===== src/rtl/expr_chk_pkg.sv =====
// -----------------------------------------------------------------------------
// expr_chk_pkg
// Shared definitions for the expression-check sequencer:
//   - sequencer state encoding
//   - operand field layout of the packed stimulus bus
//     {a0,a1,a2,a3,a4,a5,b0,b1,b2,b3,b4,b5}, a0 in the MSBs
//   - 64-bit Fibonacci LFSR tap mask (taps 64,63,61,60) and default seed
//   - lfsr_step(): one LFSR shift
// -----------------------------------------------------------------------------
package expr_chk_pkg;

    typedef enum logic [2:0] {
        ST_IDLE   = 3'd0,
        ST_LOAD   = 3'd1,
        ST_SETTLE = 3'd2,
        ST_CMP    = 3'd3,
        ST_FIN    = 3'd4
    } state_e;

    // Operand field widths (same layout on the a and b side)
    localparam int A0_W = 4;
    localparam int A1_W = 5;
    localparam int A2_W = 6;
    localparam int A3_W = 4;
    localparam int A4_W = 5;
    localparam int A5_W = 6;
    localparam int SIDE_W = A0_W + A1_W + A2_W + A3_W + A4_W + A5_W;

    // Field LSB offsets inside the 60-bit stimulus bus
    localparam int B5_OFF = 0;
    localparam int B4_OFF = B5_OFF + A5_W;
    localparam int B3_OFF = B4_OFF + A4_W;
    localparam int B2_OFF = B3_OFF + A3_W;
    localparam int B1_OFF = B2_OFF + A2_W;
    localparam int B0_OFF = B1_OFF + A1_W;
    localparam int A5_OFF = B0_OFF + A0_W;
    localparam int A4_OFF = A5_OFF + A5_W;
    localparam int A3_OFF = A4_OFF + A4_W;
    localparam int A2_OFF = A3_OFF + A3_W;
    localparam int A1_OFF = A2_OFF + A2_W;
    localparam int A0_OFF = A1_OFF + A1_W;

    localparam int LFSR_W = 64;

    // Taps 64,63,61,60 (1-based) -> bits 63,62,60,59
    localparam logic [LFSR_W-1:0] LFSR_TAPS         = 64'hD800_0000_0000_0000;
    localparam logic [LFSR_W-1:0] LFSR_DEFAULT_SEED = 64'h0000_0000_0000_0001;

    // Shift left, feedback is the XOR of the tapped bits
    function automatic logic [LFSR_W-1:0] lfsr_step(input logic [LFSR_W-1:0] s);
        return {s[LFSR_W-2:0], ^(s & LFSR_TAPS)};
    endfunction

endpackage


===== src/rtl/expr_chk_lfsr.sv =====
// -----------------------------------------------------------------------------
// expr_chk_lfsr
// 64-bit Fibonacci LFSR with synchronous load and step.
// A zero seed would lock the register, so it is replaced by the default seed.
// Ports:
//   clk, rst   clock, asynchronous active-high reset (state -> 64'h1)
//   load_i     load seed_i (zero replaced)
//   step_i     advance one step (load has priority)
//   seed_i     64-bit seed
//   next_o     low OUT_W bits of the value the register takes on the next step
// -----------------------------------------------------------------------------
module expr_chk_lfsr
    import expr_chk_pkg::*;
#(
    parameter int OUT_W = 60
) (
    input  logic              clk,
    input  logic              rst,
    input  logic              load_i,
    input  logic              step_i,
    input  logic [LFSR_W-1:0] seed_i,
    output logic [OUT_W-1:0]  next_o
);

    logic [LFSR_W-1:0] state_q;
    logic [LFSR_W-1:0] state_d;
    logic [LFSR_W-1:0] next_s;

    // Next LFSR value and register update selection
    always_comb begin
        next_s  = lfsr_step(state_q);
        state_d = state_q;
        if (load_i) begin
            if (seed_i == '0) begin
                state_d = LFSR_DEFAULT_SEED;
            end else begin
                state_d = seed_i;
            end
        end else if (step_i) begin
            state_d = next_s;
        end else begin
            state_d = state_q;
        end
    end

    assign next_o = next_s[OUT_W-1:0];

    // LFSR state register
    always_ff @(posedge clk or posedge rst) begin
        if (rst) begin
            state_q <= LFSR_DEFAULT_SEED;
        end else begin
            state_q <= state_d;
        end
    end

endmodule


===== src/rtl/expr_check_sequencer.sv =====
// -----------------------------------------------------------------------------
// expr_check_sequencer
// Drives pseudo-random operand vectors to a golden and a candidate expression
// block, waits SETTLE cycles, compares the two results and accumulates
// pass/fail statistics for the regression host.
// Ports:
//   clk, rst            clock, asynchronous active-high reset
//   start               run request (IDLE only); num_vec/seed/stop_on_fail
//                       are sampled with it
//   abort               end the current run (ignored in IDLE, beats start)
//   stim                operand bus to both expression instances
//   y_ref, y_dut        golden / candidate results
//   busy, done, aborted run status (done is a one-cycle pulse)
//   vec_cnt, err_cnt    vectors compared / mismatches (saturating)
//   first_fail_*        index, stimulus and XOR diff of first mismatch
//   fail_seen           at least one mismatch this run
// All outputs are registered; results hold until the next accepted start.
// -----------------------------------------------------------------------------
module expr_check_sequencer
    import expr_chk_pkg::*;
#(
    parameter int STIM_W = 60,
    parameter int Y_W    = 90,
    parameter int SETTLE = 2,
    parameter int CNT_W  = 16
) (
    input  logic              clk,
    input  logic              rst,
    input  logic              start,
    input  logic [CNT_W-1:0]  num_vec,
    input  logic [LFSR_W-1:0] seed,
    input  logic              stop_on_fail,
    input  logic              abort,
    output logic [STIM_W-1:0] stim,
    input  logic [Y_W-1:0]    y_ref,
    input  logic [Y_W-1:0]    y_dut,
    output logic              busy,
    output logic              done,
    output logic              aborted,
    output logic [CNT_W-1:0]  vec_cnt,
    output logic [CNT_W-1:0]  err_cnt,
    output logic [CNT_W-1:0]  first_fail_idx,
    output logic [STIM_W-1:0] first_fail_stim,
    output logic [Y_W-1:0]    first_fail_diff,
    output logic              fail_seen
);

    localparam int              SET_W      = (SETTLE > 1) ? $clog2(SETTLE) : 1;
    localparam logic [SET_W-1:0] SET_LAST  = SET_W'((SETTLE > 0) ? (SETTLE - 1) : 0);
    localparam bit              HAS_SETTLE = (SETTLE > 0);

    state_e            state_q,   state_d;
    logic [SET_W-1:0]  settle_q,  settle_d;
    logic [CNT_W-1:0]  num_vec_q, num_vec_d;
    logic              stop_q,    stop_d;
    logic [STIM_W-1:0] stim_q,    stim_d;
    logic              busy_q,    busy_d;
    logic              done_q,    done_d;
    logic              aborted_q, aborted_d;
    logic [CNT_W-1:0]  vec_q,     vec_d;
    logic [CNT_W-1:0]  err_q,     err_d;
    logic [CNT_W-1:0]  fidx_q,    fidx_d;
    logic [STIM_W-1:0] fstim_q,   fstim_d;
    logic [Y_W-1:0]    fdiff_q,   fdiff_d;
    logic              fseen_q,   fseen_d;

    logic              lfsr_load_s;
    logic              lfsr_step_s;
    logic [STIM_W-1:0] lfsr_next_s;
    logic              mismatch_s;
    logic [Y_W-1:0]    diff_s;

    expr_chk_lfsr #(
        .OUT_W (STIM_W)
    ) u_lfsr (
        .clk    (clk),
        .rst    (rst),
        .load_i (lfsr_load_s),
        .step_i (lfsr_step_s),
        .seed_i (seed),
        .next_o (lfsr_next_s)
    );

    // Result comparison between golden and candidate
    always_comb begin
        diff_s     = y_ref ^ y_dut;
        mismatch_s = (diff_s != '0);
    end

    // Next-state and datapath update
    always_comb begin
        state_d     = state_q;
        settle_d    = settle_q;
        num_vec_d   = num_vec_q;
        stop_d      = stop_q;
        stim_d      = stim_q;
        busy_d      = busy_q;
        done_d      = 1'b0;
        aborted_d   = aborted_q;
        vec_d       = vec_q;
        err_d       = err_q;
        fidx_d      = fidx_q;
        fstim_d     = fstim_q;
        fdiff_d     = fdiff_q;
        fseen_d     = fseen_q;
        lfsr_load_s = 1'b0;
        lfsr_step_s = 1'b0;

        case (state_q)
            ST_IDLE: begin
                if (start) begin
                    num_vec_d   = num_vec;
                    stop_d      = stop_on_fail;
                    lfsr_load_s = 1'b1;
                    busy_d      = 1'b1;
                    aborted_d   = 1'b0;
                    vec_d       = '0;
                    err_d       = '0;
                    fidx_d      = '0;
                    fstim_d     = '0;
                    fdiff_d     = '0;
                    fseen_d     = 1'b0;
                    if (num_vec == '0) begin
                        state_d = ST_FIN;
                    end else begin
                        state_d = ST_LOAD;
                    end
                end else begin
                    state_d = ST_IDLE;
                end
            end

            ST_LOAD: begin
                lfsr_step_s = 1'b1;
                stim_d      = lfsr_next_s;
                settle_d    = '0;
                if (HAS_SETTLE) begin
                    state_d = ST_SETTLE;
                end else begin
                    state_d = ST_CMP;
                end
            end

            ST_SETTLE: begin
                if (settle_q == SET_LAST) begin
                    state_d = ST_CMP;
                end else begin
                    settle_d = settle_q + SET_W'(1);
                end
            end

            ST_CMP: begin
                vec_d = vec_q + CNT_W'(1);
                if (mismatch_s) begin
                    if (err_q != '1) begin
                        err_d = err_q + CNT_W'(1);
                    end else begin
                        err_d = err_q;
                    end
                    // Only the first mismatch of a run is captured
                    if (!fseen_q) begin
                        fidx_d  = vec_q;
                        fstim_d = stim_q;
                        fdiff_d = diff_s;
                        fseen_d = 1'b1;
                    end else begin
                        fseen_d = fseen_q;
                    end
                end else begin
                    err_d = err_q;
                end
                if ((vec_d == num_vec_q) || (mismatch_s && stop_q)) begin
                    state_d = ST_FIN;
                end else begin
                    state_d = ST_LOAD;
                end
            end

            ST_FIN: begin
                done_d  = 1'b1;
                busy_d  = 1'b0;
                state_d = ST_IDLE;
            end

            default: begin
                state_d = ST_IDLE;
                busy_d  = 1'b0;
            end
        endcase

        // Abort overrides whatever the active state decided, including any
        // compare result in the same cycle; FIN already ends the run.
        if (abort && (state_q != ST_IDLE) && (state_q != ST_FIN)) begin
            state_d     = ST_FIN;
            aborted_d   = 1'b1;
            stim_d      = stim_q;
            vec_d       = vec_q;
            err_d       = err_q;
            fidx_d      = fidx_q;
            fstim_d     = fstim_q;
            fdiff_d     = fdiff_q;
            fseen_d     = fseen_q;
            lfsr_step_s = 1'b0;
        end else begin
            aborted_d = aborted_d;
        end
    end

    // State, counter and capture registers
    always_ff @(posedge clk or posedge rst) begin
        if (rst) begin
            state_q   <= ST_IDLE;
            settle_q  <= '0;
            num_vec_q <= '0;
            stop_q    <= 1'b0;
            stim_q    <= '0;
            busy_q    <= 1'b0;
            done_q    <= 1'b0;
            aborted_q <= 1'b0;
            vec_q     <= '0;
            err_q     <= '0;
            fidx_q    <= '0;
            fstim_q   <= '0;
            fdiff_q   <= '0;
            fseen_q   <= 1'b0;
        end else begin
            state_q   <= state_d;
            settle_q  <= settle_d;
            num_vec_q <= num_vec_d;
            stop_q    <= stop_d;
            stim_q    <= stim_d;
            busy_q    <= busy_d;
            done_q    <= done_d;
            aborted_q <= aborted_d;
            vec_q     <= vec_d;
            err_q     <= err_d;
            fidx_q    <= fidx_d;
            fstim_q   <= fstim_d;
            fdiff_q   <= fdiff_d;
            fseen_q   <= fseen_d;
        end
    end

    assign stim            = stim_q;
    assign busy            = busy_q;
    assign done            = done_q;
    assign aborted         = aborted_q;
    assign vec_cnt         = vec_q;
    assign err_cnt         = err_q;
    assign first_fail_idx  = fidx_q;
    assign first_fail_stim = fstim_q;
    assign first_fail_diff = fdiff_q;
    assign fail_seen       = fseen_q;

endmodule


===== config.mk =====
export PLATFORM = ihp-sg13g2
export DESIGN_NAME = expr_check_sequencer
export DESIGN_NICKNAME = d
export VERILOG_FILES = /design/src/rtl/expr_chk_pkg.sv /design/src/rtl/expr_chk_lfsr.sv /design/src/rtl/expr_check_sequencer.sv
export SDC_FILE = /design/constraint.sdc
export NUM_CORES = 1
export LEC_CHECK = 0
export ABC_AREA = 1
export BUFFER_PORTS_ARGS = -buffer_cell sg13g2_buf_2
export CAP_MARGIN = 20
export CORE_UTILIZATION = 50
export DETAILED_ROUTE_END_ITERATION = 10
export PLACE_DENSITY = 0.86
export SKIP_CTS_REPAIR_TIMING = 1
export SYNTH_ARGS = -nofsm -noshare
export SYNTH_HDL_FRONTEND = slang
export SYNTH_HIERARCHICAL = 1
export SYNTH_SLANG_ARGS = --single-unit

===== constraint.sdc =====
create_clock -name clk -period 7.7 [get_ports clk]
set_input_delay 1.54 -clock clk [delete_from_list [all_inputs] [get_ports clk]]
set_output_delay 1.54 -clock clk [all_outputs]
set_load 0.02 [all_outputs]

== After elaboration in Yosys (flattened, before gate mapping) ==
Cells that the tools add are included.

* Flip-flop bits (word level): 347
* Input bits: 265
* Output and inout bits: 262
* Logic and storage cells: 96

* Add/sub/neg operators: 3
* Eq/ne operators: 12
* Multiplexer cells: 39
* Bitwise logic cells: 3
* Reduce and logical (&&, ||, !) cells: 24

{| class="wikitable"
|+ Operators with widths
! operator !! number
|-
| 2-to-1 mux 90 bit || 3
|-
| 2-to-1 mux 64 bit || 3
|-
| 2-to-1 mux 60 bit || 3
|-
| one-hot mux 90 bit (2 select lines) || 1
|-
| one-hot mux 60 bit (2 select lines) || 1
|-
| one-hot mux 16 bit (2 select lines) || 3
|-
| nonzero test 90 bit || 1
|-
| bitwise XOR 90 bit || 1
|-
| 2-to-1 mux 16 bit || 5
|-
| logical NOT 64 bit || 1
|-
| parity 64 bit || 1
|-
| adder 16 x 1 -> 16 bit (second input constant) || 2
|-
| == test 16 bit || 1
|-
| logical NOT 16 bit || 1
|-
| inequality test 16 bit (second input constant) || 1
|-
| 2-to-1 mux 3 bit || 5
|-
| one-hot mux 3 bit (4 select lines) || 1
|-
| 2-to-1 mux 1 bit || 11
|-
| AND reduction 5 bit || 2
|-
| nonzero test 2 bit || 5
|-
| inequality test 2 bit (second input constant) || 4
|-
| AND reduction 2 bit || 4
|-
| == test 3 x 2 -> 1 bit (second input constant) || 2
|-
| inequality test 3 bit (second input constant) || 2
|-
| other kinds (12) || 17
|}

== Depth between registers and ports, before layout ==
Gate-level depths: netlist (run 1).

* Word-level depth: 7
* Depth in mapped cells: 21
* Mapped depth without buffers: 20

== Modules after synthesis ==
The synthesis (run 1) kept the hierarchy.

{| class="wikitable"
|+ Modules (own cells, without submodules)
! module !! times used !! cells each !! area an instance (sq um) !! seq. area each (sq um)
|-
| expr_check_sequencer || 1 || 1336 || 23177.1 || 13863.8
|-
| expr_chk_lfsr || 1 || 478 || 6538.6 || 3135.3
|}

== Worst setup path before layout (run 1) ==
Ideal clock, no wire load.

* Path kind: input to register
* Start point: input port y_ref[21]
* End point: register fdiff_q[54] (netlist: first_fail_diff[54])
* Library setup time: 0.128 ns
* Arrival time: 2.836 ns
* Data required time: 7.572 ns
* Path slack: 4.736 ns
* Stages on the path: 15
* Cell sequence: xor2_1 > inv_1 > nand4_1 > nor4_1 > nand4_1 > nand3b_1 > nand2b_1 > nand2_1 > inv_1 > o21ai_1 > buf_1 > buf_2 > buf_2 > nand2_1 > o21ai_1

* Cells in the longest elaborated chain, start to end: 4

{| class="wikitable"
|+ RTL lines
! item !! line !! RTL
|-
| start, declared || expr_check_sequencer.sv:35 || <nowiki>input logic [Y_W-1:0] y_ref,</nowiki>
|-
| bitwise XOR 90 bit || expr_check_sequencer.sv:86 || <nowiki>diff_s = y_ref ^ y_dut;</nowiki>
|-
| nonzero test 90 bit || expr_check_sequencer.sv:87 || <nowiki>mismatch_s = (diff_s != '0);</nowiki>
|-
| inequality test 2 bit (no source line) || n/a ||
|-
| AND reduction 5 bit (no source line) || n/a ||
|-
| end signal, assigned || expr_check_sequencer.sv:239 || <nowiki>fdiff_q <= fdiff_d;</nowiki>
|-
| end, declared || expr_check_sequencer.sv:64 || <nowiki>logic [Y_W-1:0] fdiff_q, fdiff_d;</nowiki>
|}

No other way between the ends.
A chain may end at the register's enable or synchronous reset.

== Worst setup path after layout (run 1) ==
* Start point: input port y_ref[52]
* End point: register fstim_q[42] (netlist: first_fail_stim[42])

* Cells in the longest elaborated chain, start to end: 4

{| class="wikitable"
|+ RTL lines
! item !! line !! RTL
|-
| bitwise XOR 90 bit || expr_check_sequencer.sv:86 ||
|-
| nonzero test 90 bit || expr_check_sequencer.sv:87 ||
|-
| inequality test 2 bit (no source line) || n/a ||
|-
| AND reduction 5 bit (no source line) || n/a ||
|-
| end signal, assigned || expr_check_sequencer.sv:238 || <nowiki>fstim_q <= fstim_d;</nowiki>
|-
| end, declared || expr_check_sequencer.sv:63 || <nowiki>logic [STIM_W-1:0] fstim_q, fstim_d;</nowiki>
|}

No other way between the ends.

==> qor.yml, run 1 <==
grt_max_degree: 9
place_congestion: 0.600
antenna_found_initial: 0
finalPower_mw: 5.94
io_pins: 527
via_count: 15000
reg2reg_from: "state_q[0]"
die_x_um: 279
final_cells: 2423
gr-total-overflow: 0
hold_violations: 0
ys_ff_latch: 347
relSlewSlack: 0.813
area_growth_syn_to_layout_pct: 23.6
drtAntennaViolNets: 0
hold_ws_ns: 0.287
whs_endpoint: "first_fail_idx[9]"
drive_above_1_share: 0.255
taps: 0
design_area_sq_um: 36700
placed_cells: 2365
initial_core_util: 0.505
nets: 2685
postSynthAreaPerCell_sq_um: 16.4
die_h_um: 279
grt_pass1_vias: 15000
ys_seq_area_frac: 0.572
drt_pre_antenna_iters: 5
wl_per_cell_um: 32.3
rows: 64
ys.flop_type: "dfrbpq_1"
worstSkewPairLatency_ns: 0.32
hold_path_depth: 2
n_antenna_cell: 0
core_sq_um: 58900
drt_iter0_drc: 1214
num-fill-cells: 2814
synth_top_area_frac: 0.572
cts_tree: "done"
place_area_sq_um: 34300
tightest_slew_ns: 0.469
die-area_sq_um: 77700
syn_nets: 2079
synth_area_leaders: "dfrbpq_1 57%, o21ai_1 7.9%, nand2_1 7.7%"
p_per_area_nw_per_um2: 162
clockRootBuffer: "buf_8"
grt_usage: 0.126
max_freq_mhz: 231
drv_fanout: 0
period_minus_slack_ns: 4.32
rrSetupSlack_ns: 4.83
report.final.setup_viol: 0
port-buffer-count: 526
dpl.hpwl_um: 64100
period_share: 0.561
rsz0062_at_grt: "no"
rr_worst_depth: 17
syn_area_sq_um: 29700
holdCritPathClass: "reg -> reg"
rr_endpoint: "first_fail_stim[42]"
htree_levels: 3
final_max_slew_viol_count: 0
syn_inst: 1814
ys.warnings.count: 4
cp-end-kind: "flip-flop"
totalWireLength_um: 78200
cts_buffers: 53
yosysTopAreaCell: "dfrbpq_1"
drv_cap: 0
worst_clock_skew_ns: 0.0149
yosysUniqueCellTypes: 30
drc: 0
hold_start: "first_fail_idx[9]"
cts_sinks: 347
cp_max_fo: 8
grt_pass1_wl_um: 114000
via_per_inst: 6.17
clkTransAtPathRegs_ns: 0.03
irDropWorstVdd_mv: 2.90
leakagePower_nw: 1670
critical_path_class: "in -> reg"
clockBufferDepth: 3
fin_tns_setup_ns: 0
crit_arrival_ns: 4.51
status: "finished, final reports clean"
cp.required_ns: 7.89
start_kind: "input pin"
-- worst max-delay path, cell delays in order --
cell and delay (ns):
buf_2 0.06, xor2_1 0.10, inv_1 0.07, nand4_1 0.20, nor4_1 0.22, nand4_1 0.20, nand3b_1 0.18, nand2b_1 0.11
nand2_1 0.08, inv_1 0.07, o21ai_1 0.20, buf_1 0.26, buf_1 0.20, buf_1 0.20, buf_1 0.23, buf_1 0.19
buf_1 0.21, nand2_1 0.12, o21ai_1 0.05
-- logic make-up after synthesis --
group	Yosys count	synth area share
DFF	347	0.572
and+or+nand+nor	556	0.147
buffers and inverters	388	0.0929
xor gates and xnor gates	106	0.0518
AOI/OAI and AO/OA	405	0.128
muxes	12	0.00733
-- cells in the mapped netlist, drive strengths merged, types with 7 or more instances --
cell type	number
dfrbpq	347
nand2	326
o21ai	260
inv	239
buf	149
nor2	137
a21oi	80
xor2	70
a22oi	62
xnor2	36
nand3	27
nand4	27
nor3	18
mux2	12
nor4	9
nand2b	7
-- per-layer routing --
metal   GRT usage  vias to the layer above  wire, um
Metal1          -                     7291         -
Metal2      0.306                     7030     38500
Metal3      0.204                      614     35800
Metal4    0.00483                       21      3710
Metal5   0.000492                        -       153
-- placed cells by master, fill, tap and decap left out, types with 2 or more instances in the layout --
cell      count
inv_2         4
nor2_1      129
a21o_1        3
nor3_1       13
nor3_2        5
nand4_1      27
nor4_1        9
nand3_1      27
nand2_1     317
buf_8         9
nand2_2       9
nand3b_1      3
nor2_2        8
inv_4         2
dfrbpq_1    347
nand2b_1      7
mux2_1       12
a22oi_1      62
buf_16       49
buf_2       526
o21ai_1     260
buf_1       174
a21oi_2       4
xor2_1       70
xnor2_1      36
inv_1       233
a21oi_1      76
-- how the worst max path moves through the flow --
stage                     startpoint  slack [ns]             endpoint
after floorplan                  rst        1.18              aborted
after global placement      y_ref[6]        3.29  first_fail_stim[42]
after detailed placement   y_ref[60]        3.14  first_fail_stim[46]
after CTS                   y_ref[6]        3.43  first_fail_stim[42]
after global routing        y_ref[6]        3.16  first_fail_stim[42]
final                      y_ref[52]        3.38  first_fail_stim[42]
-- report_power, final --
group          switching, mW  internal (mW)
Sequential             0.193           3.03
Clock                  0.523           1.00
Combinational          0.769          0.422
Total                   1.49           4.46
-- through the flow --
step / utilization / setup slack, ns
6_report: 0.624 / 3.38
5_1_grt: 0.624 / 3.16
4_1_cts: 0.624 / 3.43
3_5_place_dp: 0.583 / 3.14
3_3_place_gp: 0.583 / 3.29
2_1_floorplan: - / 1.18
-- flip-flops by register name, summed over array words and instances, names as in the netlist, 3 cells and up --
signal	cells
first_fail_diff	90
num_vec_q	16
u_lfsr/state_q	64
first_fail_stim	60
stim	60
state_q	3
vec_cnt	16
err_cnt	16
first_fail_idx	16
-- final cells by class --
class	count	area, sq um	area share
clock buffer	58	2430	0.0663
inverter	239	1320	0.0359
multi-input combinational	1079	9960	0.271
sequential	347	17000	0.463
timing repair buffer	700	6030	0.164
Power figures use the tool's default switching activity.
==> inputs of run 2 (changes only) <==
- clock period: 7.7 -> 4.5 ns (I/O delays scaled with it)
==> qor.yml, run 2 (synthesized netlist as in run 1, its figures left out) <==
via_per_inst: 6.15  # -0.29%
cp_max_fo: 8  # unchanged
die_x_um: 279  # unchanged
gr-total-overflow: 0  # unchanged
grt_pass1_vias: 14900  # -0.36%
grtUsagemetal4: 0.00288  # -0.00194
holdCritPathClass: "reg -> reg"
internal-power_mw: 7.63  # +71%
clkTransAtPathRegs_ns: 0.03  # about the same
cts_buffers: 53  # unchanged
hold_path_depth: 2  # unchanged
place_area_sq_um: 34300  # about the same
largest_reg_flops: 90  # unchanged
busiest_layer: "Metal2"
switchingPower_mw: 2.56  # +72%
whs_endpoint: "first_fail_stim[59]"
pwr-share-clk: 0.258  # about the same
design_area_sq_um: 36800  # about the same
mostFrequentLayoutCells: "529 x buf_2, 347 x dfrbpq_1, 317 x nand2_1"
taps: 0  # unchanged
core_sq_um: 58900  # unchanged
drc: 0  # unchanged
clockBufferDepth: 3  # unchanged
cts_sinks: 347  # unchanged
drtAntennaViolNets: 0  # unchanged
totalWireLength_um: 78600  # +0.52%
initial_core_util: 0.505  # unchanged
cp-end-kind: "flip-flop"
grt_pass1_wl_um: 115000  # +0.87%
io_pins: 527  # unchanged
place_ws_ns: 1.19  # -1.96 ns
drv_cap: 0  # unchanged
dpl.hpwl_um: 64300  # +0.43%
die-area_sq_um: 77700  # unchanged
nets: 2688  # +0.11%
worstSkewPairLatency_ns: 0.32  # about the same
final_max_slew_viol_count: 0  # unchanged
antenna_found_initial: 0  # unchanged
relSlewSlack: 0.818  # +0.00573
place_congestion: 0.610  # +1.6%
htree_levels: 3  # unchanged
switching_share: 0.251  # +0.00126
max_freq_mhz: 332
period_minus_slack_ns: 3.01
cp.required_ns: 4.68  # -3.21 ns
n_antenna_cell: 0  # unchanged
rows: 64  # unchanged
rrSetupSlack_ns: 1.96  # -2.87 ns
use_metal2: 0.311  # +0.00588
period_share: 0.670
wl_per_cell_um: 32.4  # +0.40%
irDropWorstVdd_mv: 19.0  # +560%
fin_tns_setup_ns: 0  # unchanged
reg2reg_from: "err_cnt[0]"
critical_path_class: "in -> reg"
p_per_area_nw_per_um2: 277  # +71%
grt_usage: 0.128  # +0.00155
status: "finished, final reports clean"
leakagePower_nw: 1660  # -0.42%
hold_violations: 0  # unchanged
clockRootBuffer: "buf_8"
pwr-share-comb: 0.201  # about the same
area_growth_syn_to_layout_pct: 23.7  # about the same
worst_clock_skew_ns: 0.00923  # -0.00571 ns
cts_tree: "done"
rsz0062_at_grt: "no"
gr-usage-metal3: 0.207  # +0.00290
drt_pre_antenna_iters: 5  # unchanged
rr_endpoint: "err_cnt[3]"
worst_slack_ns: 1.49  # -1.89 ns
report.final.setup_viol: 0  # unchanged
finalPower_mw: 10.2  # +71%
drv_fanout: 0  # unchanged
drt_iter0_drc: 1111  # -8.5%
final_common_cell: "buf_2"
hold_start: "first_fail_stim[59]"
crit_arrival_ns: 3.20  # -1.31 ns
drive_above_1_share: 0.256  # +0.00133
via_count: 14900  # -0.17%
port-buffer-count: 526  # unchanged
rr_worst_depth: 22  # +5
grt_max_degree: 9  # unchanged
start_kind: "input pin"
seqPwrFrac: 0.542  # about the same
die_h_um: 279  # unchanged
tightest_slew_ns: 0.455  # -0.0144 ns
## run 2: power by group through the flow
stage | registers [mW] | logic, mW | clock network (mW)
floorplan | 5.65 | 1.25 | 0
global placement | 5.53 | 1.94 | 0
detailed placement | 5.55 | 2.02 | 0
CTS | 5.52 | 2.03 | 2.63
global route | 5.58 | 2.25 | 2.74
finish | 5.52 | 2.04 | 2.63
## run 2: how the worst max path moves through the flow
stage                          from                   to  slack [ns]  depth (start not counted)
after floorplan                 rst              aborted        0.98                          1
after global placement     y_ref[7]  first_fail_stim[40]        1.30                         15
after detailed placement  y_ref[85]  first_fail_diff[85]        1.19                         15
after CTS                 y_ref[85]  first_fail_diff[85]        1.54                         15
after global routing      y_dut[72]  first_fail_diff[85]        1.26                         15
final                     y_ref[85]  first_fail_diff[23]        1.49                         15
## run 2: worst max-delay path, stage by stage
cell      delay (ns)
buf_2           0.06
xnor2_1         0.12
nand4_1         0.27
nor4_1          0.21
nand4_1         0.19
nand3b_1        0.19
nand2b_1        0.12
nand2_1         0.08
inv_1           0.07
o21ai_1         0.19
buf_1           0.26
buf_1           0.20
buf_1           0.19
nand2_1         0.08
o21ai_1         0.06
## run 2: layout make-up
cell class	instances	area [sq um]
fillers	2822	22100
flip-flops and latches	347	17000
multi-input cells	1079	9960
repair buffers	703	6060
clock buffers	58	2430
inverters	239	1320
## run 2: metal layers
| layer | vias up | routed length (um) |
|---|---|---|
| Metal1 | 7301 | - |
| Metal2 | 7089 | 39200 |
| Metal3 | 539 | 36400 |
| Metal4 | 2 | 2920 |
| Metal5 | - | 10 |
## run 2: metrics by stage
| step | util | cells | hold WS [ns] |
|---|---|---|---|
| final | 0.625 | 2426 | 0.288 |
| after global routing | 0.625 | 2426 | 0.301 |
| after CTS | 0.625 | 2426 | 0.289 |
| after detailed placement | 0.583 | 2368 | 0.281 |
| after global placement | 0.583 | 2368 | 0.276 |
| after floorplan | - | 1814 | 0.261 |
==> inputs of run 3 (changes only) <==
- ABC_AREA: 1 -> 0
- CORE_UTILIZATION: 50 -> 48
- clock period: 4.5 -> 2.6 ns (I/O delays scaled with it)
==> qor.yml, run 3 <==
die-area_sq_um: 84000  # +8.0%
fin_tns_setup_ns: 0  # unchanged
switchingPower_mw: 4.58  # +79%
final_max_slew_viol_count: 0  # unchanged
rsz0062_at_grt: "no"
grt_pass1_vias: 15200  # +1.9%
clockBufferDepth: 3  # unchanged
yosysTopAreaCell: "dfrbpq_1"
synth_top_area_frac: 0.546  # -0.0264
design_area_sq_um: 38300  # +4.0%
yosysUniqueCellTypes: 35  # +17%
cts_buffers: 53  # unchanged
crit_top_cell: "buf_1"
worstSkewPairLatency_ns: 0.32  # about the same
postSynthAreaPerCell_sq_um: 17.3  # +5.9%
ys.warnings.count: 4  # unchanged
metal4WireLength_um: 4630  # +59%
ys_ff_latch: 347  # unchanged
synth_area_leaders: "dfrbpq_1 55%, nand2_1 9.5%, o21ai_1 7.9%"
dr_wl_metal3_um: 38700  # +6.2%
nets: 2690  # +0.074%
antenna_found_initial: 0  # unchanged
holdCritPathClass: "reg -> reg"
die_x_um: 290  # +3.9%
largest_reg_flops: 90  # unchanged
relSlewSlack: 0.827  # +0.00816
p_per_area_nw_per_um2: 481  # +74%
drt_pre_antenna_iters: 5  # unchanged
cts_sinks: 347  # unchanged
drv_cap: 0  # unchanged
irDropWorstVdd_mv: 16.9  # -11%
core_sq_um: 64400  # +9.4%
leakagePower_nw: 1940  # +17%
grt_pass1_wl_um: 120000  # +5.1%
n_antenna_cell: 0  # unchanged
num-fill-cells: 3107  # +10%
seqPwrFrac: 0.540  # -0.002
place_area_sq_um: 35800  # +4.3%
report.final.setup_viol: 0  # unchanged
taps: 0  # unchanged
final_common_cell: "buf_2"
port-buffer-count: 526  # unchanged
gr-total-overflow: 0  # unchanged
max_freq_mhz: 469
crit_arrival_ns: 2.29  # -0.91 ns
htree_levels: 3  # unchanged
via_count: 15700  # +5.1%
drt_iter0_drc: 1345  # +21%
synth_common_cells: "408 x nand2_1, 347 x dfrbpq_1, 272 x o21ai_1"
wl_per_cell_um: 34.3  # +5.8%
period_share: 0.820
pwr-share-clk: 0.248  # -0.010
cp-end-kind: "flip-flop"
clkTransAtPathRegs_ns: 0.03  # about the same
cp_max_fo: 8  # unchanged
post-synth-top-count-cell: "nand2_1"
totalWireLength_um: 83300  # +5.9%
drtAntennaViolNets: 0  # unchanged
pwr-share-comb: 0.213  # +0.012
dpl.hpwl_um: 68000  # +5.8%
place_congestion: 0.626  # +2.6%
grt_max_degree: 9  # unchanged
syn_area_sq_um: 31200  # +4.8%
period_minus_slack_ns: 2.13
switching_share: 0.249  # -0.00238
crit_chain: "buf_2 > xor2_1 > nor4_1 > nand4_1 > nor4_2 > a21oi_1 > buf_4 > buf_1 > buf_1 > o21ai_1"
worst_clock_skew_ns: 0.00996  # +0.000735 ns
drc: 0  # unchanged
critical_path_class: "in -> reg"
drv_fanout: 0  # unchanged
area_growth_syn_to_layout_pct: 22.8
grt_usage: 0.125  # -0.00310
cp_slowest_stage_delay_ns: 0.36  # +0.09 ns
tightest_slew_ns: 0.435  # -0.0205 ns
status: "finished, final reports clean"
ys_seq_area_frac: 0.546  # -0.0264
start_kind: "input pin"
mostFrequentLayoutCells: "537 x buf_2, 408 x nand2_1, 347 x dfrbpq_1"
rows: 67  # +4.7%
syn_nets: 2061  # -0.87%
internal-power_mw: 13.8  # +81%
hold_violations: 0  # unchanged
initial_core_util: 0.484  # -0.0212
cpMaxStageDelayCell: "nor4_1"
io_pins: 527  # unchanged
wl_metal2_um: 39800  # +1.3%
die_h_um: 290  # +3.9%
cp.required_ns: 2.76  # -1.92 ns
clockRootBuffer: "buf_8"
cts_tree: "done"
syn_inst: 1796  # -0.99%
ys.flop_type: "dfrbpq_1"
via_per_inst: 6.46  # +5.0%
drive_above_1_share: 0.255  # -0.00145
run 3: cell count changes after synthesis, sizes merged, moves of 12 or more:
cell,change
xnor2,-22
nand3b,+16
o21ai,+12
nand2,+83
nor4,+42
mux2,+66
and2,+13
xor2,+23
nor2,-97
inv,-209
a22oi,-51
buf,+36
nor2b,+68
run 3: worst paths after layout:
kind	startpoint	endpoint	slack, ns	cells after the start
worst max-delay path	y_ref[25]	first_fail_stim[23]	0.47	10
worst min-delay path	first_fail_stim[13]	first_fail_stim[13]	0.29	2
worst max register to register	state_q[0]	u_lfsr/state_q[40]	0.68	8
worst min register to register	first_fail_stim[13]	first_fail_stim[13]	0.29	2
max in group asynchronous	rst	stim[21]	1.37	6
min in group asynchronous	rst	first_fail_diff[72]	0.56	3
run 3: layer usage:
metal,track usage,share of wire,up-vias
Metal1,-,-,7543
Metal2,0.299,0.48,7440
Metal3,0.203,0.46,693
Metal4,0.00688,0.056,21
Metal5,0.000286,0.0022,-
run 3: stage by stage:
| step | power [mW] | utilization | worst slack [ns] | std cells | hold slack (ns) |
|---|---|---|---|---|---|
| final | 18.4 | 0.594 | 0.467 | 2428 | 0.292 |
| after global routing | 19.0 | 0.594 | 0.418 | 2428 | 0.303 |
| after CTS | 18.4 | 0.594 | 0.532 | 2428 | 0.292 |
| after detailed placement | 13.8 | 0.556 | 0.161 | 2370 | 0.286 |
| after global placement | 13.6 | 0.556 | 0.269 | 2370 | 0.281 |
| after floorplan | 12.3 | - | 0.635 | 1796 | 0.287 |
run 3: cell type report:
cell class | instances | area (sq um) | area share
timing repair buffer | 759 | 6570 | 0.172
multi-input combinational | 1234 | 12100 | 0.316
inverter | 30 | 171 | 0.00446
clock buffer | 58 | 2430 | 0.0636
sequential | 347 | 17000 | 0.444
run 3: critical path, delay by kind of cell:
family,cells,cell delay [ns]
compound gates,2,0.32
simple gates,3,0.81
xor+xnor,1,0.13
buf+inv,4,0.51
run 3: power by group through the flow:
stage	clock (mW)	sequential, mW	combinational, mW
floorplan	0	10.1	2.24
global placement	0	9.92	3.70
detailed placement	0	9.97	3.83
CTS	4.56	9.93	3.88
global route	4.75	10.1	4.22
finish	4.56	9.93	3.91
run 3: kinds of logic after synthesis:
logic type	share of synthesized area
AOI/OAI and AO/OA	0.113
xor gates and xnor gates	0.0499
buffers and inverters	0.0663
DFF	0.546
muxes	0.0454
and+or+nand+nor	0.179
